### config.mk
export PLATFORM = asap7
export DESIGN_NAME = ysyx_22040931_idecode_pipe_flat
export DESIGN_NICKNAME = d
export VERILOG_FILES = /design/src/rtl/ysyx_22040931_idecode_pipe_if.sv /design/src/rtl/ysyx_22040931_idecode_pipe.sv /design/src/flat_wrapper.sv
export SDC_FILE = /design/constraint.sdc
export NUM_CORES = 1
export LEC_CHECK = 0
export BUFFER_PORTS_ARGS = -buffer_cell BUFx2_ASAP7_75t_R
export CAP_MARGIN = 15
export CORE_MARGIN = 1
export CORE_UTILIZATION = 40
export CORNER = TC
export DETAILED_ROUTE_END_ITERATION = 8
export PLACE_DENSITY_LB_ADDON = 0.12
export SLEW_MARGIN = 10
export SYNTH_ARGS = -nofsm -noshare
export SYNTH_HDL_FRONTEND = slang
export SYNTH_SLANG_ARGS = --single-unit
### constraint.sdc
# times in ps, capacitances in fF
create_clock -name clk -period 230 [get_ports clk]
set_input_delay 0 -clock clk [delete_from_list [all_inputs] [get_ports clk]]
set_output_delay 0 -clock clk [all_outputs]
set_load 10 [all_outputs]
### src/rtl/ysyx_22040931_idecode_pipe_if.sv
`default_nettype none
// IFU -> IDU -> EXU handshake bundle for the registered I-type decode stage.
// The slave side is the decode stage; the master side drives instructions in and consumes results.
interface ysyx_22040931_idecode_pipe_if #(
  parameter int XLEN = 64
);
  logic            flush;
  logic            in_valid;
  logic            in_ready;
  logic [31:0]     in_inst;
  logic [XLEN-1:0] in_pc;
  logic            out_valid;
  logic            out_ready;
  logic            out_itype;
  logic [2:0]      out_exop;
  logic [4:0]      out_aluop;
  logic [2:0]      out_memrop;
  logic            out_jump;
  logic            out_illegal;
  logic [XLEN-1:0] out_imm;
  logic [4:0]      out_rd;
  logic [4:0]      out_rs1;
  logic [XLEN-1:0] out_pc;

  modport slave (
    input  flush, in_valid, in_inst, in_pc, out_ready,
    output in_ready, out_valid, out_itype, out_exop, out_aluop, out_memrop,
           out_jump, out_illegal, out_imm, out_rd, out_rs1, out_pc
  );

  modport master (
    output flush, in_valid, in_inst, in_pc, out_ready,
    input  in_ready, out_valid, out_itype, out_exop, out_aluop, out_memrop,
           out_jump, out_illegal, out_imm, out_rd, out_rs1, out_pc
  );
endinterface
`default_nettype wire

### src/rtl/ysyx_22040931_idecode_pipe.sv
`default_nettype none
// Registered I-type decode stage: OP-IMM, OP-IMM-32, LOAD, JALR, ecall/ebreak decode,
// immediate generation and illegal-field detection behind a one-entry valid/ready register.
module ysyx_22040931_idecode_pipe #(
  parameter int XLEN = 64,
  parameter bit RV64 = 1'b1
) (
  input  logic                                clk,
  input  logic                                rst,
  ysyx_22040931_idecode_pipe_if.slave         bus
);

  localparam logic [6:0] OPC_LOAD     = 7'b0000011;
  localparam logic [6:0] OPC_OP_IMM   = 7'b0010011;
  localparam logic [6:0] OPC_OP_IMM32 = 7'b0011011;
  localparam logic [6:0] OPC_JALR     = 7'b1100111;
  localparam logic [6:0] OPC_SYSTEM   = 7'b1110011;

  localparam logic [31:0] INST_ECALL  = 32'h0000_0073;
  localparam logic [31:0] INST_EBREAK = 32'h0010_0073;

  localparam logic [2:0] EX_NONE   = 3'd0;
  localparam logic [2:0] EX_ARITH  = 3'd1;
  localparam logic [2:0] EX_SHORT  = 3'd2;
  localparam logic [2:0] EX_LOAD   = 3'd3;
  localparam logic [2:0] EX_SYSTEM = 3'd4;

  localparam logic [4:0] ALU_NO    = 5'd0;
  localparam logic [4:0] ALU_ADD   = 5'd1;
  localparam logic [4:0] ALU_AND   = 5'd2;
  localparam logic [4:0] ALU_OR    = 5'd3;
  localparam logic [4:0] ALU_XOR   = 5'd4;
  localparam logic [4:0] ALU_SHIL  = 5'd5;
  localparam logic [4:0] ALU_SHIR  = 5'd6;
  localparam logic [4:0] ALU_SRA   = 5'd7;
  localparam logic [4:0] ALU_COM   = 5'd8;
  localparam logic [4:0] ALU_COMU  = 5'd9;
  localparam logic [4:0] ALU_JUMP  = 5'd10;
  localparam logic [4:0] ALU_SHILW = 5'd11;
  localparam logic [4:0] ALU_SHIRW = 5'd12;
  localparam logic [4:0] ALU_SRAW  = 5'd13;

  localparam logic [2:0] MEM_NO  = 3'd0;
  localparam logic [2:0] MEM_LB  = 3'd1;
  localparam logic [2:0] MEM_LH  = 3'd2;
  localparam logic [2:0] MEM_LW  = 3'd3;
  localparam logic [2:0] MEM_LD  = 3'd4;
  localparam logic [2:0] MEM_LBU = 3'd5;
  localparam logic [2:0] MEM_LHU = 3'd6;
  localparam logic [2:0] MEM_LWU = 3'd7;

  localparam logic [5:0] F6_SRL = 6'b000000;
  localparam logic [5:0] F6_SRA = 6'b010000;
  localparam logic [6:0] F7_SRL = 7'b0000000;
  localparam logic [6:0] F7_SRA = 7'b0100000;

  localparam int IMM_PAD = XLEN - 12;

  logic [31:0] inst;
  logic [6:0]  opcode;
  logic [2:0]  funct3;
  logic [6:0]  funct7;
  logic [5:0]  funct6;
  logic        shamt_hi_ok;

  assign inst   = bus.in_inst;
  assign opcode = inst[6:0];
  assign funct3 = inst[14:12];
  assign funct7 = inst[31:25];
  assign funct6 = inst[31:26];

  // RV32 shift amounts are 5 bits, so inst[25] becomes part of the funct field.
  assign shamt_hi_ok = RV64 | ~inst[25];

  logic       hit;
  logic       bad;
  logic [2:0] dec_exop;
  logic [4:0] dec_aluop;
  logic [2:0] dec_memrop;
  logic       dec_jump;

  always_comb begin
    hit        = 1'b0;
    bad        = 1'b0;
    dec_exop   = EX_NONE;
    dec_aluop  = ALU_NO;
    dec_memrop = MEM_NO;
    dec_jump   = 1'b0;
    case (opcode)
      OPC_OP_IMM: begin
        hit      = 1'b1;
        dec_exop = EX_ARITH;
        case (funct3)
          3'b000: dec_aluop = ALU_ADD;
          3'b010: dec_aluop = ALU_COM;
          3'b011: dec_aluop = ALU_COMU;
          3'b100: dec_aluop = ALU_XOR;
          3'b110: dec_aluop = ALU_OR;
          3'b111: dec_aluop = ALU_AND;
          3'b001: begin
            dec_aluop = ALU_SHIL;
            bad       = (funct6 != 6'b000000) | ~shamt_hi_ok;
          end
          3'b101: begin
            if (funct6 == F6_SRL) begin
              dec_aluop = ALU_SHIR;
            end else if (funct6 == F6_SRA) begin
              dec_aluop = ALU_SRA;
            end else begin
              bad = 1'b1;
            end
            if (!shamt_hi_ok) begin
              bad = 1'b1;
            end
          end
        endcase
      end
      OPC_OP_IMM32: begin
        hit = 1'b1;
        if (!RV64) begin
          bad = 1'b1;
        end else begin
          case (funct3)
            3'b000: begin
              dec_exop  = EX_SHORT;
              dec_aluop = ALU_ADD;
            end
            3'b001: begin
              dec_exop  = EX_SHORT;
              dec_aluop = ALU_SHILW;
              bad       = (funct7 != 7'b0000000);
            end
            3'b101: begin
              // Word right shifts go to the Arith unit; the W-variant aluop carries the width.
              dec_exop = EX_ARITH;
              if (funct7 == F7_SRL) begin
                dec_aluop = ALU_SHIRW;
              end else if (funct7 == F7_SRA) begin
                dec_aluop = ALU_SRAW;
              end else begin
                bad = 1'b1;
              end
            end
            default: bad = 1'b1;
          endcase
        end
      end
      OPC_LOAD: begin
        hit       = 1'b1;
        dec_exop  = EX_LOAD;
        dec_aluop = ALU_ADD;
        case (funct3)
          3'b000: dec_memrop = MEM_LB;
          3'b001: dec_memrop = MEM_LH;
          3'b010: dec_memrop = MEM_LW;
          3'b011: begin
            dec_memrop = MEM_LD;
            bad        = ~RV64;
          end
          3'b100: dec_memrop = MEM_LBU;
          3'b101: dec_memrop = MEM_LHU;
          3'b110: begin
            dec_memrop = MEM_LWU;
            bad        = ~RV64;
          end
          3'b111: bad = 1'b1;
        endcase
      end
      OPC_JALR: begin
        hit = 1'b1;
        if (funct3 == 3'b000) begin
          dec_exop  = EX_ARITH;
          dec_aluop = ALU_JUMP;
          dec_jump  = 1'b1;
        end else begin
          bad = 1'b1;
        end
      end
      OPC_SYSTEM: begin
        // Only ecall/ebreak are I-type here; CSR and other SYSTEM words are simply not ours.
        if (inst == INST_ECALL || inst == INST_EBREAK) begin
          hit       = 1'b1;
          dec_exop  = EX_SYSTEM;
          dec_aluop = ALU_NO;
        end
      end
      default: begin
        hit = 1'b0;
      end
    endcase
  end

  logic            accept;
  logic [XLEN-1:0] imm;

  assign bus.in_ready = ~bus.out_valid | bus.out_ready;
  assign accept       = bus.in_valid & bus.in_ready;
  assign imm          = {{IMM_PAD{inst[31]}}, inst[31:20]};

  always_ff @(posedge clk) begin
    if (rst) begin
      bus.out_valid   <= 1'b0;
      bus.out_itype   <= 1'b0;
      bus.out_illegal <= 1'b0;
      bus.out_exop    <= EX_NONE;
      bus.out_aluop   <= ALU_NO;
      bus.out_memrop  <= MEM_NO;
      bus.out_jump    <= 1'b0;
      bus.out_imm     <= '0;
      bus.out_rd      <= '0;
      bus.out_rs1     <= '0;
      bus.out_pc      <= '0;
    end else begin
      if (bus.flush) begin
        bus.out_valid <= 1'b0;
      end else if (accept) begin
        bus.out_valid <= 1'b1;
      end else if (bus.out_ready) begin
        bus.out_valid <= 1'b0;
      end
      // Payload may load under flush; it is don't-care while out_valid is low.
      if (accept) begin
        bus.out_itype   <= hit & ~bad;
        bus.out_illegal <= bad;
        bus.out_exop    <= bad ? EX_NONE : dec_exop;
        bus.out_aluop   <= bad ? ALU_NO  : dec_aluop;
        bus.out_memrop  <= bad ? MEM_NO  : dec_memrop;
        bus.out_jump    <= dec_jump & ~bad;
        bus.out_imm     <= imm;
        bus.out_rd      <= inst[11:7];
        bus.out_rs1     <= inst[19:15];
        bus.out_pc      <= bus.in_pc;
      end
    end
  end

endmodule
`default_nettype wire

### src/flat_wrapper.sv
// flat-port wrapper written by rule: the top's interface ports become plain ports
module ysyx_22040931_idecode_pipe_flat 
#(
  parameter int XLEN = 64,
  parameter bit RV64 = 1'b1
)
  (clk, rst, bus_flush, bus_in_valid, bus_in_inst, bus_in_pc, bus_out_ready, bus_in_ready, bus_out_valid, bus_out_itype, bus_out_exop, bus_out_aluop, bus_out_memrop, bus_out_jump, bus_out_illegal, bus_out_imm, bus_out_rd, bus_out_rs1, bus_out_pc);
  ysyx_22040931_idecode_pipe_if #(.XLEN(XLEN)) bus_i ();
  input  logic clk;
  input  logic rst;
  input wire logic [$bits(bus_i.flush)-1:0] bus_flush;
  input wire logic [$bits(bus_i.in_valid)-1:0] bus_in_valid;
  input wire logic [$bits(bus_i.in_inst)-1:0] bus_in_inst;
  input wire logic [$bits(bus_i.in_pc)-1:0] bus_in_pc;
  input wire logic [$bits(bus_i.out_ready)-1:0] bus_out_ready;
  output wire logic [$bits(bus_i.in_ready)-1:0] bus_in_ready;
  output wire logic [$bits(bus_i.out_valid)-1:0] bus_out_valid;
  output wire logic [$bits(bus_i.out_itype)-1:0] bus_out_itype;
  output wire logic [$bits(bus_i.out_exop)-1:0] bus_out_exop;
  output wire logic [$bits(bus_i.out_aluop)-1:0] bus_out_aluop;
  output wire logic [$bits(bus_i.out_memrop)-1:0] bus_out_memrop;
  output wire logic [$bits(bus_i.out_jump)-1:0] bus_out_jump;
  output wire logic [$bits(bus_i.out_illegal)-1:0] bus_out_illegal;
  output wire logic [$bits(bus_i.out_imm)-1:0] bus_out_imm;
  output wire logic [$bits(bus_i.out_rd)-1:0] bus_out_rd;
  output wire logic [$bits(bus_i.out_rs1)-1:0] bus_out_rs1;
  output wire logic [$bits(bus_i.out_pc)-1:0] bus_out_pc;
  assign bus_i.flush = bus_flush;
  assign bus_i.in_valid = bus_in_valid;
  assign bus_i.in_inst = bus_in_inst;
  assign bus_i.in_pc = bus_in_pc;
  assign bus_i.out_ready = bus_out_ready;
  assign bus_in_ready = bus_i.in_ready;
  assign bus_out_valid = bus_i.out_valid;
  assign bus_out_itype = bus_i.out_itype;
  assign bus_out_exop = bus_i.out_exop;
  assign bus_out_aluop = bus_i.out_aluop;
  assign bus_out_memrop = bus_i.out_memrop;
  assign bus_out_jump = bus_i.out_jump;
  assign bus_out_illegal = bus_i.out_illegal;
  assign bus_out_imm = bus_i.out_imm;
  assign bus_out_rd = bus_i.out_rd;
  assign bus_out_rs1 = bus_i.out_rs1;
  assign bus_out_pc = bus_i.out_pc;
  ysyx_22040931_idecode_pipe #(.XLEN(XLEN), .RV64(RV64)) u_core (.clk(clk), .rst(rst), .bus(bus_i));
endmodule
### asap7_excerpts/config.mk
# Some lines of asap7/config.mk
# The design's config.mk overrides what is set with ?=.
export DONT_USE_CELLS          = *x1p*_ASAP7* *xp*_ASAP7*
export DONT_USE_CELLS          += SDF* ICG*
export IO_PLACER_H             ?= M4
export IO_PLACER_V             ?= M5
export MIN_ROUTING_LAYER       ?= M2
export MIN_CLK_ROUTING_LAYER   ?= M4
export MAX_ROUTING_LAYER       ?= M7
### asap7_excerpts/tech.lef
# Some lines of asap7/lef/asap7_tech_1x_201209.lef
LAYER M1
  TYPE ROUTING ;
  DIRECTION VERTICAL ;
  PITCH 0.036 ;
  WIDTH 0.018 ;
END M1
LAYER M2
  TYPE ROUTING ;
  DIRECTION HORIZONTAL ;
  WIDTH 0.018 ;
  PITCH 0.045 0.036 ;
END M2
LAYER M3
  TYPE ROUTING ;
  DIRECTION VERTICAL ;
  PITCH 0.036 ;
  WIDTH 0.018 ;
END M3
LAYER M4
  TYPE ROUTING ;
  DIRECTION HORIZONTAL ;
  PITCH 0.048 ;
  WIDTH 0.024 ;
END M4
LAYER M5
  TYPE ROUTING ;
  DIRECTION VERTICAL ;
  PITCH 0.048 ;
  WIDTH 0.024 ;
END M5
LAYER M6
  TYPE ROUTING ;
  DIRECTION HORIZONTAL ;
  PITCH 0.064 ;
  WIDTH 0.032 ;
END M6
LAYER M7
  TYPE ROUTING ;
  DIRECTION VERTICAL ;
  PITCH 0.064 ;
  WIDTH 0.032 ;
  TYPE ROUTING ;
  DIRECTION VERTICAL ;
END M7
# Some lines of asap7/lef/asap7sc7p5t_28_R_1x_220121a.lef
SITE asap7sc7p5t
  CLASS CORE ;
  SIZE 0.054 BY 0.270 ;
END asap7sc7p5t
### asap7_excerpts/setRC.tcl
# Some lines of asap7/setRC.tcl
# Resistance in kohm and capacitance in fF, per um of wire. Final timing uses extracted values instead.
set_layer_rc -layer M2 -resistance 4.62311E-02 -capacitance 1.84542E-01
set_layer_rc -layer M3 -resistance 3.63251E-02 -capacitance 1.53955E-01
set_layer_rc -layer M4 -resistance 2.03083E-02 -capacitance 1.89434E-01
set_layer_rc -layer M5 -resistance 1.93005E-02 -capacitance 1.71593E-01
set_layer_rc -layer M6 -resistance 1.18619E-02 -capacitance 1.76146E-01
set_layer_rc -layer M7 -resistance 1.25311E-02 -capacitance 1.47030E-01
set_wire_rc -signal -resistance 3.23151E-02 -capacitance 1.73323E-01
set_wire_rc -clock -resistance 5.13971E-02 -capacitance 1.44549E-01
### asap7_excerpts/cells.lib
/* An excerpt, not the whole library; the values are those that the flow read. Cells: for some kinds
   of gate, the type with the most instances after synthesis of the first run. Some cells of the
   worst setup path after layout of the first run are included. Some of that path's arcs have their
   delay table, with only the index points near the path's slews and loads. Of an arc's conditions,
   only those that set its delay on the path are kept. All files have the units and conditions of
   the first. Other cells, attributes and tables are omitted. */
/* asap7/lib/NLDM/asap7sc7p5t_INVBUF_RVT_TT_nldm_220122.lib.gz */
library (asap7sc7p5t_INVBUF_RVT_TT_nldm_211120) {
  delay_model : table_lookup;
  capacitive_load_unit (1,ff);
  leakage_power_unit : "1pW";
  time_unit : "1ps";
  voltage_unit : "1V";
  nom_temperature : 25;
  nom_voltage : 0.7;
  operating_conditions (PVT_0P7V_25C) {
    process : 1;
    temperature : 25;
    voltage : 0.7;
  }
  lu_table_template (delay_template_7x7_x1) {
    variable_1 : input_net_transition;
    variable_2 : total_output_net_capacitance;
  }
  cell (BUFx10_ASAP7_75t_R) {
    area : 0.20412;
    pin (Y) {
      direction : output;
      function : "A";
      timing () {
        related_pin : "A";
        timing_sense : positive_unate;
        timing_type : combinational;
        cell_rise (delay_template_7x7_x1) {
          index_1 ("20, 40, 80");
          index_2 ("23.04, 46.08, 92.16");
          values ( \
            "33.5254, 43.3769, 62.5371", \
            "39.7424, 49.6565, 68.8049", \
            "48.8141, 58.7507, 77.9199" \
          );
        }
      }
    }
    pin (A) {
      direction : input;
      capacitance : 1.20694;
      rise_capacitance : 1.20694;
      fall_capacitance : 1.20673;
    }
  }
  cell (INVx1_ASAP7_75t_R) {
    area : 0.04374;
    leakage_power () {
      value : 51.1588;
    }
    pin (Y) {
      direction : output;
      function : "!A";
    }
    pin (A) {
      direction : input;
      capacitance : 0.619928;
      rise_capacitance : 0.619928;
      fall_capacitance : 0.619647;
    }
  }
}
/* asap7/lib/NLDM/asap7sc7p5t_OA_RVT_TT_nldm_211120.lib.gz */
library (asap7sc7p5t_OA_RVT_TT_nldm_211120) {
  lu_table_template (delay_template_7x7_x1) {
    variable_1 : input_net_transition;
    variable_2 : total_output_net_capacitance;
  }
  cell (OA211x2_ASAP7_75t_R) {
    area : 0.11664;
    leakage_power () {
      value : 158.446;
    }
    pin (Y) {
      direction : output;
      function : "(A1 * B * C) + (A2 * B * C)";
      timing () {
        related_pin : "B";
        timing_sense : positive_unate;
        timing_type : combinational;
        when : "(A1 * !A2 * C)";
        cell_rise (delay_template_7x7_x1) {
          index_1 ("5, 10");
          index_2 ("1.44, 2.88, 5.76");
          values ( \
            "26.8818, 31.0281, 37.9467", \
            "28.1596, 32.3016, 39.224" \
          );
        }
      }
    }
    pin (A1) {
      direction : input;
      capacitance : 0.488092;
      rise_capacitance : 0.483123;
      fall_capacitance : 0.488092;
    }
    pin (A2) {
      direction : input;
      capacitance : 0.516908;
      rise_capacitance : 0.516651;
      fall_capacitance : 0.516908;
    }
    pin (B) {
      direction : input;
      capacitance : 0.393812;
      rise_capacitance : 0.393812;
      fall_capacitance : 0.387549;
    }
    pin (C) {
      direction : input;
      capacitance : 0.404454;
      rise_capacitance : 0.404454;
      fall_capacitance : 0.395856;
    }
  }
}
/* asap7/lib/NLDM/asap7sc7p5t_SEQ_RVT_TT_nldm_220123.lib */
library (asap7sc7p5t_SEQ_RVT_TT_nldm_220123) {
  lu_table_template (delay_template_7x7) {
    variable_1 : input_net_transition;
    variable_2 : total_output_net_capacitance;
  }
  cell (DFFHQNx1_ASAP7_75t_R) {
    area : 0.2916;
    leakage_power () {
      value : 229.737;
    }
    pin (QN) {
      direction : output;
      function : "IQN";
      timing () {
        related_pin : "CLK";
        timing_sense : non_unate;
        timing_type : rising_edge;
        cell_fall (delay_template_7x7) {
          index_1 ("20, 40");
          index_2 ("0.72, 1.44");
          values ( \
            "50.4067, 55.6394", \
            "56.0443, 61.2689" \
          );
        }
      }
    }
    pin (CLK) {
      direction : input;
      capacitance : 0.474736;
      rise_capacitance : 0.474467;
      fall_capacitance : 0.474736;
    }
    pin (D) {
      direction : input;
      capacitance : 0.558822;
      rise_capacitance : 0.558822;
      fall_capacitance : 0.555706;
    }
    ff (IQN,IQNN) {
      clocked_on : "CLK";
      next_state : "!D";
    }
  }
}
/* asap7/lib/NLDM/asap7sc7p5t_SIMPLE_RVT_TT_nldm_211120.lib.gz */
library (asap7sc7p5t_SIMPLE_RVT_TT_nldm_211120) {
  lu_table_template (delay_template_7x7_x1) {
    variable_1 : input_net_transition;
    variable_2 : total_output_net_capacitance;
  }
  cell (NAND2x2_ASAP7_75t_R) {
    area : 0.1458;
    pin (Y) {
      direction : output;
      function : "(!A) + (!B)";
      timing () {
        related_pin : "A";
        timing_sense : negative_unate;
        timing_type : combinational;
        cell_rise (delay_template_7x7_x1) {
          index_1 ("10, 20, 40");
          index_2 ("1.44, 2.88, 5.76");
          values ( \
            "12.0015, 14.9962, 20.89", \
            "15.6461, 18.69, 24.5359", \
            "21.1904, 25.2834, 32.0861" \
          );
        }
      }
    }
    pin (A) {
      direction : input;
      capacitance : 1.92205;
      rise_capacitance : 1.92205;
      fall_capacitance : 1.84754;
    }
    pin (B) {
      direction : input;
      capacitance : 2.03952;
      rise_capacitance : 2.03814;
      fall_capacitance : 2.03952;
    }
  }
  cell (OR2x2_ASAP7_75t_R) {
    area : 0.08748;
    leakage_power () {
      value : 150.186;
    }
    pin (Y) {
      direction : output;
      function : "(A) + (B)";
      timing () {
        related_pin : "A";
        timing_sense : positive_unate;
        timing_type : combinational;
        cell_fall (delay_template_7x7_x1) {
          index_1 ("20, 40, 80");
          index_2 ("1.44, 2.88, 5.76");
          values ( \
            "27.2694, 30.695, 36.3814", \
            "31.9169, 35.3714, 41.1203", \
            "38.7276, 42.3863, 48.3044" \
          );
        }
      }
    }
    pin (A) {
      direction : input;
      capacitance : 0.506717;
      rise_capacitance : 0.495458;
      fall_capacitance : 0.506717;
    }
    pin (B) {
      direction : input;
      capacitance : 0.520764;
      rise_capacitance : 0.520764;
      fall_capacitance : 0.519559;
    }
  }
}
* After elaboration in Yosys (flattened, before gate mapping)
Index checks and enable logic that the tools add are counted.
Word-level totals: register bits 101, output and inout bits 154, logic and storage cells 75
Operators by class: eq/ne operators 16, multiplexer cells 32, bitwise logic cells 6, reduce and logical (&&, ||, !) cells 10
Operator list (count):
- one-hot mux 5 bit (8 select lines) | 1
- equality test 32 x 21 -> 1 bit (second input constant) | 1
- equality test 32 x 7 -> 1 bit (second input constant) | 1
- one-hot mux 3 bit (7 select lines) | 1
- one-hot mux 5 bit (4 select lines) | 1
- two-way mux 3 bit | 5
- two-way mux 5 bit | 3
- one-hot mux 3 bit (5 select lines) | 1
- one-hot mux 5 bit (3 select lines) | 1
- equality test 7 x 5 -> 1 bit (second input constant) | 2
- equality test 7 bit (second input constant) | 2
- equality test 3 bit (second input constant) | 4
- two-way mux 1 bit | 12
- two-way mux 4 bit | 2
- equality test 7 x 2 -> 1 bit (second input constant) | 1
- equality test 7 x 6 -> 1 bit (second input constant) | 1
- logical NOT 7 bit | 1
- nonzero test 7 bit | 1
- equality test 3 x 2 -> 1 bit (second input constant) | 2
- equality test 6 x 5 -> 1 bit (second input constant) | 1
- logical NOT 6 bit | 1
- nonzero test 6 bit | 1
- one-hot mux 1 bit (2 select lines) | 2
- one-hot mux 1 bit (4 select lines) | 1
- 11 further kinds | 15

* Depth between registers and ports, before layout
Gate-level depths: netlist of the first run.
word-level depth 7, depth in mapped cells 7, depth with buffers taken out 6

* Worst setup path after synthesis of the first run
OpenSTA, ideal clock, no wires.
kind reg-to-reg, start point register u_core.bus.out_imm[11] (netlist name), end point register u_core.bus.out_imm[11] (netlist name), setup time 21.6 ps, arrival 270.1 ps, data required time 208.4 ps, setup slack -61.7 ps, stages on the path, launching flop included 3, path buffers 0, clock period less this slack 291.7 ps, cell sequence DFFHQNx1 -> INVx1 -> OA211x2

* Worst setup path after layout of the first run
start point register u_core.bus.out_valid (netlist name), end point register u_core.bus.out_pc[38] (netlist name)
On the way: longest elaborated chain between the ends 3
RTL lines:
- NOT 1 bit | RTL line ysyx_22040931_idecode_pipe.sv:196 | assign bus.in_ready = ~bus.out_valid | bus.out_ready;
- OR 1 bit | RTL line ysyx_22040931_idecode_pipe.sv:196
- AND 1 bit | RTL line ysyx_22040931_idecode_pipe.sv:197 | assign accept = bus.in_valid & bus.in_ready;
No other way between the ends. A chain may end at the register's enable or synchronous reset.

* The excerpt's cells in the synthesized netlist of the first run
Instances and area:
- INVx1 | count 109, area of all instances 4.768 µm²
- DFFHQNx1 | count 100, area of all instances 29.160 µm²
- OA211x2 | count 89, area of all instances 10.381 µm²
- OR2x2 | count 88, area of all instances 7.698 µm²
- NAND2x2 | count 1, area of all instances 0.146 µm²
- types not in the excerpt (27) | count 172, area of all instances 15.601 µm²
- total | count 559, area of all instances 67.753 µm²

* Worst setup path after layout of the first run, arc by arc
Extracted parasitics: loads include the wires, and delays are computed at the effective capacitance, not at the whole load.
Launch: kind reg-to-reg, launch clock arrival 65.3 ps
Arcs:
- DFFHQNx1 | arc CLK -> QN, transitions rise -> fall, input wire delay 0.0 ps, slew at the input 29.6 ps, load 1.34 fF, arc delay 57.6 ps, arrival at the output 122.9 ps
- OR2x2 | arc A -> Y, transitions fall -> fall, input wire delay 0.1 ps, slew at the input 24.0 ps, load 5.53 fF, arc delay 36.6 ps, arrival at the output 159.6 ps
- NAND2x2 | arc A -> Y, transitions fall -> rise, input wire delay 0.5 ps, slew at the input 25.7 ps, load 3.53 fF, arc delay 21.9 ps, arrival at the output 182.1 ps
- BUFx10 | arc A -> Y, transitions rise -> rise, input wire delay 0.2 ps, slew at the input 25.0 ps, load 27.30 fF, arc delay 33.4 ps, arrival at the output 215.6 ps
- OR2x2 | arc B -> Y, transitions rise -> rise, input wire delay 9.4 ps, slew at the input 44.3 ps, load 0.60 fF, arc delay 27.3 ps, arrival at the output 252.3 ps
- OA211x2 | arc B -> Y, transitions rise -> rise, input wire delay 0.1 ps, slew at the input 8.6 ps, load 0.74 fF, arc delay 25.8 ps, arrival at the output 278.1 ps
End of the path: arrival 278.2 ps, data required time 282.6 ps, setup slack 4.4 ps

==> impl_results.md, run 1 <==
* Vias/cell at 5.966
* Worst-case headroom to the max-slew limit at 74.23%
* Vias at 6,002
* Max-Cap Viols at 0
* Ys flop type: DFFHQNx1
* # rows at 47
* Sequential share of power at 41.3%
* Final Hold Viols at 0
* Share of the synthesized area in the top cell type at 43.04%
* Vias in the first global route at 5,763
* CP max stage delay at 58 ps
* P_leak at 88.77 nW
* Grt total ovfl at 0
* Pint at 857.2 uW
* Minimum clock period at 225.6 ps
* Register area at 29.16 sq um
* DP Wirelength at 1.282 mm
* Cell taking the most area after synthesis: DFFHQNx1
* Startpoint types: flip-flop
* CTS buffer count at 9
* Top Ports at 255
* Final Instance Area at 97.61 sq um
* Distinct cells, synth at 32
* Mapped cell area at 67.75 sq um
* WL M2 at 673 microns
* Crit path max-delay family: simple AND/OR/NAND/NOR gates
* Largest net degree at the start of global routing at 54
* Initial drt markers at 85
* Syn_nets at 660
* Clk sinks at 100
* Die Y at 15.01 microns
* Buf+Inv Stages, Crit Path at 1
* Share of power burned in the clock network at 22.0%
* Final Skew at 4.463 ps
* Maximum clock rate at 4.433 GHz
* Synth area leaders: DFFHQNx1 (43%), OA211x2 (15%), OR2x2 (11%), BUFx2 (8.9%), INVx1 (7.0%)
* Mapped Cells at 559
* Fill cell count at 844
* Count of final setup violators at 0
* Port bufs at 253
* Number of diodes at 0
* Synth-to-Final Area Change at 44.07%
* WP data arrival at 278 ps
* Final setup margin at 4.411 ps
* Peak VDD IR at 3.917 mV
* Worst-margin pin slew at 82.45 ps
* Logic pwr share at 36.7%
* Min-delay worst type: in -> reg
* RSZ-0062 raised after global routing: yes
* Period utilization at 98.08%
* Avg Cell Area, Syn at 0.1212 sq um
* CP Capture Type: flip-flop
* Register area share after synthesis at 43.04%
* Antenna viol nets, final at 0
* Post-CTS setup buffers at 0
* CTS H-tree lvls at 3
* Initial core utilization at 41.20%
* Most frequent cell after synthesis: INVx1
* Nets at 1,010
* Async set-or-reset flop fraction in the synthesized netlist at 0%
* Worst-Skew Late Latency at 65 ps
* Post-layout util at 59.35%
* Yosys Warn Count at 1
* Max-slew violations at 0
* DIE WIDTH at 15.01 microns
* Fraction of final layout cells sized beyond drive strength 1 at 70.39%
* Cell mode on critical path: OR2x2
* FF+latch count, synth at 100
* Compound-Gate Fraction of Synth Area at 20.66%
* Routed len/inst at 1.774 microns
* Critical Path Slowest Stage Cell: DFFHQNx1
* Tot Pwr at 1.356 mW
* CP required at 283 ps
* XOR/XNOR Fraction of Synth Area at 0.4734%
* Clock root cell: BUFx4
* Adder-cell share of the synthesized area at 0%
* Total global-route track usage at 9.183%
* Status: complete, no violations
* Largest family of logic cells by synthesized area: compound AO/OA/AOI/OAI gates
* Multi-input logic area at 27.41 sq um
* CTS tree: done
* Critical path, cell by cell: OR2x2, NAND2x2, BUFx10, OR2x2, OA211x2
* Dpl ws at 5.238 ps
* Total routed wirelength at 1.785 mm
* Sw Share at 36.77%
* Pwr Density at 13,890 nW/um^2
* Die area at 225.4 sq um
* First-pass GRT wire length at 2.698 mm
* CTS clk-pin slew, worst paths at 30 ps
* Core Area at 164.5 sq um
* GPL Wtd Cong at 0.5665
* Cell Area, Placed at 83.97 sq um
* Max Buffers Root-to-Sink at 2
* First drt pass iteration count at 4
* Crit-path max FO at 41
* Drt drc at 0
* Synth cell count leaders: INVx1 (109), DFFHQNx1 (100), OA211x2 (89)
* WS Path Type: reg -> reg
* WL M3 at 807 microns
* Simple-gate share of the synthesized area at 19.24%
* P_sw at 498.6 uW
* M4 wire len at 173 microns
worst min-delay path: stages:
cell and delay [ps]:
BUFx2 24, AND3x1 20, OA21x2 22, AO32x1 18
registers in the layout, summed over array words and instances, names as in the netlist:
signal	flops
u_core.bus.out_pc	64
u_core.bus.out_illegal	1
u_core.bus.out_rs1	5
u_core.bus.out_memrop	3
u_core.bus.out_imm	12
u_core.bus.out_valid	1
u_core.bus.out_exop	3
u_core.bus.out_aluop	4
u_core.bus.out_jump	1
u_core.bus.out_itype	1
u_core.bus.out_rd	5
cell usage in the layout (no fill, tap or decap), drive strengths merged:
| master | n |
|---|---|
| AND5 | 1 |
| OR2 | 88 |
| TIELO | 1 |
| XNOR2 | 2 |
| OAI21 | 2 |
| AO221 | 1 |
| AND2 | 11 |
| BUF | 438 |
| NOR2 | 12 |
| AO22 | 2 |
| AO211 | 2 |
| OR4 | 4 |
| INV | 111 |
| AOI211 | 3 |
| AO32 | 7 |
| AOI21 | 1 |
| NAND2 | 3 |
| DFFHQN | 100 |
| OR5 | 2 |
| OA211 | 89 |
| OR3 | 7 |
| OA21 | 3 |
| AND4 | 7 |
| AO21 | 6 |
| AND3 | 8 |
| AOI221 | 1 |
cells by family (layout without fill, tap and decap cells):
| group | Yosys count | in the layout |
|---|---|---|
| AO/OA/AOI/OAI | 117 | 117 |
| XOR/XNOR | 2 | 2 |
| buffers and inverters | 196 | 549 |
| flip-flops | 100 | 100 |
| other | 1 | 1 |
| AND/OR/NAND/NOR | 143 | 143 |
routing by layer:
metal  global-route usage [%]  share of wire, %  vias up
M5                      4.651               7.3        0
M7                          0                 0        -
M1                          -                 -     2457
M3                      17.53                45      394
M2                      19.94                38     3020
M4                      3.045               9.7      131
M6                          0                 0        0
cell type report:
| type | instances | area share [%] |
|---|---|---|
| repair buffers | 426 | 32.52 |
| flip-flops and latches | 100 | 29.87 |
| multi-input cells | 262 | 28.08 |
| inverters | 109 | 4.914 |
| well taps | 94 | 2.808 |
| clock buffers | 12 | 1.568 |
| clock inverters | 2 | 0.1942 |
| tie cells | 1 | 0.04481 |
metrics by stage:
step,setup TNS [ps],instances,hold slack [ps]
global placement,0,832,31.16
detailed placement,0,832,30.81
global route,-161.5,1006,-0.05867
floorplan,-352.8,559,16.26
CTS,0,968,0.03275
finish,0,1006,1.668
power by group through the flow:
stage | Clock (mW) | Sequential, mW | Combinational (mW)
after floorplan | 0 | 0.580 | 0.363
after global placement | 0 | 0.581 | 0.448
after CTS | 0.305 | 0.560 | 0.486
final | 0.299 | 0.560 | 0.498
after global routing | 0.320 | 0.561 | 0.512
after detailed placement | 0 | 0.581 | 0.450
worst paths after layout:
check / cells past startpoint / start / slack [ps] / to
worst min register to register: 1 / u_core.bus.out_exop[2] / 58 / u_core.bus.out_exop[2]
worst max-delay path: 5 / u_core.bus.out_valid / 4 / u_core.bus.out_pc[38]
worst min-delay path: 4 / bus_in_inst[13] / 2 / u_core.bus.out_aluop[3]
worst max register to register: 5 / u_core.bus.out_valid / 4 / u_core.bus.out_pc[38]
what timing repair did:
action,in CTS,in global routing
resized for setup,0,5
hold buffers,122,38
endpoints found under the hold margin,95,38
endpoints found under the setup margin,0,95
No activity file was read; power rests on OpenSTA's default activity.
==> run 2: changes to the inputs <==
- CORE_UTILIZATION: 40 -> 45
- clock period: 230 -> 289 ps (I/O delays scaled with it)
==> impl_results.md, run 2 (same netlist as run 1, synthesis figures left out) <==
* Pwr Density at 11,770 nW/um^2
* Status: complete, no violations
* P_leak at 88.29 nW
* Port bufs at 253
* Core Area at 148.3 sq um
* Number of diodes at 0
* First drt pass iteration count at 4
* GPL Wtd Cong at 0.5577
* Critical Path Slowest Stage Cell: INVx2
* Initial drt markers at 144
* Peak VDD IR at 3.661 mV
* GR Util M3 at 19.85%
* DP Wirelength at 1.239 mm
* P_sw at 403.0 uW
* RSZ-0062 raised after global routing: no
* Hold Startpoint: bus_in_inst[4]
* Vias in the first global route at 5,939
* Vias at 6,117
* Antenna viol nets, final at 0
* Drt drc at 0
* Grt total ovfl at 0
* Count of final setup violators at 0
* Post-CTS setup buffers at 0
* Worst R2R Start: u_core.bus.out_valid
* Clock root cell: BUFx4
* Reg2reg path depth at 5
* Final Hold Viols at 0
* CTS tree: done
* Initial core utilization at 45.69%
* Total global-route track usage at 10.33%
* Resized cells post-CTS at 0
* Max Buffers Root-to-Sink at 2
* Maximum clock rate at 3.791 GHz
* Commonest non-fill, non-tap cell in the layout: BUFx2
* CTS clk-pin slew, worst paths at 28 ps
* DIE WIDTH at 14.27 microns
* Setup TNS at 0 ps
* Top Ports at 255
* Largest register FFs at 64
* CP required at 289 ps
* Min-delay worst type: in -> reg
* Worst-case headroom to the max-slew limit at 50.22%
* M4 Track Usage GR at 3.059%
* Synth-to-Final Area Change at 42.80%
* Fraction of final layout cells sized beyond drive strength 1 at 69.90%
* Startpoint types: flip-flop
* Pint at 735.5 uW
* Critical path, cell by cell: INVx2, BUFx2
* Routed len/inst at 1.787 microns
* CP startpoint: u_core.bus.out_imm[11]
* Routing usage on M2 at 22.56%
* Max-Cap Viols at 0
* Clk sinks at 100
* CP Capture Type: output pin
* Die Y at 14.27 microns
* CP max stage delay at 66 ps
* Top reg by flops: u_core.bus.out_pc
* WS Path Type: reg -> out
* Biggest regs: u_core.bus.out_pc (64), u_core.bus.out_imm (12)
* Crit-path max FO at 54
* Sw Share at 35.39%
* WHS at 2.899 ps
* Final Skew at 4.213 ps
* Logic pwr share at 34.4%
* Worst-Skew Late Latency at 66 ps
* Worst-margin pin slew at 159.3 ps
* Max-slew violations at 0
* Sequential share of power at 39.1%
* CTS buffer count at 9
* Most frequent cells in the layout: BUFx2 (404), INVx1 (107), DFFHQNx1 (100)
* WP data arrival at 264 ps
* Largest net degree at the start of global routing at 74
* Fill cell count at 775
* Most Used Layer, Global Route: M2
* # rows at 45
* Minimum clock period at 263.8 ps
* Die area at 203.6 sq um
* Nets at 993
* First-pass GRT wire length at 2.764 mm
* Tot Pwr at 1.139 mW
* Vias/cell at 6.198
* Total routed wirelength at 1.764 mm
* Period utilization at 91.27%
* Hold path cells at 5
* Share of power burned in the clock network at 26.5%
* CTS H-tree lvls at 3
run 2: final timing paths:
check / end / slack [ps]
max: bus_out_imm[41] / 25
min: u_core.bus.out_itype / 3
max reg2reg: u_core.bus.out_pc[43] / 36
min reg2reg: u_core.bus.out_itype / 62
run 2: what timing repair did:
| item | CTS | global route |
|---|---|---|
| hold buffers | 135 | 15 |
| hold endpoints to repair | 94 | 15 |
| endpoints found under the setup margin | 0 | 0 |
run 2: metrics by stage:
stage | util (%) | area (sq um) | cells | setup slack (ps)
after floorplan | - | 67.77 | 559 | 31.25
after global placement | 56.21 | 83.35 | 821 | 55.41
after detailed placement | 56.21 | 83.35 | 821 | 51.59
after CTS | 64.51 | 95.66 | 972 | 25.54
after global routing | 65.25 | 96.75 | 987 | 12.47
final | 65.25 | 96.75 | 987 | 25.24
run 2: critical path: cells and delay by family (launching register included):
kind,cells,cell delay [ps]
flops,1,56
buf+inv,2,130
run 2: metal layers:
| layer | vias to the layer above | routed length [microns] | share of wire (%) |
|---|---|---|---|
| M6 | 0 | 0 | 0 |
| M5 | 0 | 120 | 6.8 |
| M4 | 146 | 152 | 8.6 |
| M7 | - | 0 | 0 |
| M3 | 456 | 823 | 47 |
| M2 | 3090 | 668 | 38 |
| M1 | 2425 | - | - |
run 2: final cells by class:
| cell class | count | area, sq um | area share [%] |
|---|---|---|---|
| inverters | 109 | 4.797 | 4.958 |
| flip-flops and latches | 100 | 29.16 | 30.14 |
| well taps | 90 | 2.624 | 2.712 |
| clock buffers | 14 | 2.274 | 2.351 |
| multi-input cells | 262 | 27.35 | 28.27 |
| tie cells | 1 | 0.04374 | 0.04521 |
| repair buffers | 409 | 30.31 | 31.33 |
| clock inverters | 2 | 0.1895 | 0.1959 |
run 2: power by group through the flow:
| stage | clock [mW] | combinational (mW) | sequential (mW) |
|---|---|---|---|
| 2_1_floorplan | 0 | 0.288 | 0.461 |
| 3_3_place_gp | 0 | 0.355 | 0.462 |
| 3_5_place_dp | 0 | 0.357 | 0.462 |
| 4_1_cts | 0.306 | 0.388 | 0.445 |
| 5_1_grt | 0.316 | 0.403 | 0.446 |
| 6_report | 0.302 | 0.391 | 0.445 |
==> run 3: changes to the inputs <==
- CORE_UTILIZATION: 45 -> 30
==> impl_results.md, run 3 (same netlist as run 1, synthesis figures left out) <==
* CTS buffer count at 9
* Drt drc at 0
* Setup TNS at 0 ps
* Antenna viol nets, final at 0
* WS Path Type: reg -> out
* DIE WIDTH at 17.03 microns
* Post-CTS setup buffers at 0
* Commonest non-fill, non-tap cell in the layout: BUFx2
* Initial core utilization at 30.50%
* Critical Path Slowest Stage Cell: INVx2
* Hold Startpoint: bus_in_inst[4]
* Dpl ws at 48.67 ps
* Period utilization at 91.76%
* Vias in the first global route at 6,072
* Max-Cap Viols at 0
* Count of final setup violators at 0
* Largest register FFs at 64
* Vias at 6,028
* RSZ-0062 raised after global routing: no
* Clk sinks at 100
* Clock root cell: BUFx4
* Core Area at 222.1 sq um
* Max Buffers Root-to-Sink at 2
* Top Ports at 255
* Fraction of final layout cells sized beyond drive strength 1 at 70.52%
* Post-Layout Cell Count at 1,026
* Grt total ovfl at 0
* # placed instances at 840
* Final Instance Area at 98.07 sq um
* Peak VDD IR at 2.781 mV
* Worst R2R Start: u_core.bus.out_valid
* CTS H-tree lvls at 3
* Top reg by flops: u_core.bus.out_pc
* CTS clk-pin slew, worst paths at 30 ps
* Number of diodes at 0
* Pwr Density at 11,090 nW/um^2
* Largest net degree at the start of global routing at 93
* Tot Pwr at 1.087 mW
* CP startpoint: u_core.bus.out_imm[11]
* Cell Area, Placed at 83.79 sq um
* Port bufs at 253
* GPL Wtd Cong at 0.5463
* CP Capture Type: output pin
* Status: complete, no violations
* # rows at 55
* Synth-to-Final Area Change at 44.74%
* WP data arrival at 265 ps
* Buf+Inv Stages, Crit Path at 2
* P_leak at 88.35 nW
* Final setup margin at 23.81 ps
* Max-slew violations at 0
* Die Y at 17.03 microns
* Biggest regs: u_core.bus.out_pc (64), u_core.bus.out_imm (12)
* Die area at 290.0 sq um
* Post-layout util at 44.15%
* Final Skew at 3.608 ps
* Final Hold Viols at 0
* Crit path max-delay family: buffers and inverters
* CTS tree: done
* Min-delay worst type: in -> reg
* Total global-route track usage at 7.708%
* Worst-margin pin slew at 160.7 ps
* Crit-path max FO at 54
* Startpoint types: flip-flop
* CP max stage delay at 68 ps
* Total routed wirelength at 1.880 mm
* Vias/cell at 5.875
* DP Wirelength at 1.339 mm
* Worst-Skew Late Latency at 66 ps
* Critical path, cell by cell: INVx2, BUFx2
* Maximum clock rate at 3.771 GHz
* First-pass GRT wire length at 2.851 mm
* WHS at 3.285 ps
* Worst-case headroom to the max-slew limit at 49.79%
* CP required at 289 ps
* First drt pass iteration count at 4
* Routed len/inst at 1.832 microns
* Nets at 1,013
* Most frequent cells in the layout: BUFx2 (425), INVx1 (107), DFFHQNx1 (100)
* Minimum clock period at 265.2 ps
* Initial drt markers at 83
run 3: cell count changes in the layout (fill, tap and decap cells not counted), sizes merged:
cell	change
BUF	+17
INV	+2
run 3: worst paths after layout:
check | endpoint | slack (ps) | cells after the start
setup / recovery | bus_out_imm[13] | 24 | 2
setup reg to reg | u_core.bus.out_pc[8] | 39 | 6
hold / removal | u_core.bus.out_itype | 3 | 5
hold reg to reg | u_core.bus.out_itype | 63 | 1
run 3: tightest hold or removal path, stage by stage:
cell and delay [ps]:
BUFx2 20, AND4x1 19, AOI21x1 11, BUFx2 20, AOI221x1 15
run 3: timing repair:
item,in CTS,in global routing
hold buffers,162,9
hold endpoints to repair,95,9
gates resized for setup,0,0
endpoints found under the setup margin,0,0
run 3: power by group:
part | leakage, nW | total, mW | switching (mW) | internal, mW
Sequential | 22.6 | 0.445 | 0.00810 | 0.437
Combinational | 63.4 | 0.396 | 0.255 | 0.141
Clock | 2.32 | 0.246 | 0.144 | 0.102
run 3: layout make-up:
cell class                 count  area (sq um)
sequential                   100         29.16
inverter                     109         4.797
tap                          110         3.208
tie                            1       0.04374
clock inverter                 4        0.3791
timing repair buffer         429         31.70
clock buffer                  11         1.429
multi-input combinational    262         27.35
fill                        1192         124.1
run 3: per-layer routing:
| metal | global-route usage (%) | vias up | wire length, microns |
|---|---|---|---|
| M7 | 0 | - | 0 |
| M6 | 0 | 0 | 0 |
| M5 | 3.675 | 2 | 124 |
| M4 | 3.095 | 143 | 200 |
| M3 | 15.84 | 374 | 882 |
| M2 | 15.11 | 3045 | 671 |
| M1 | - | 2464 | - |
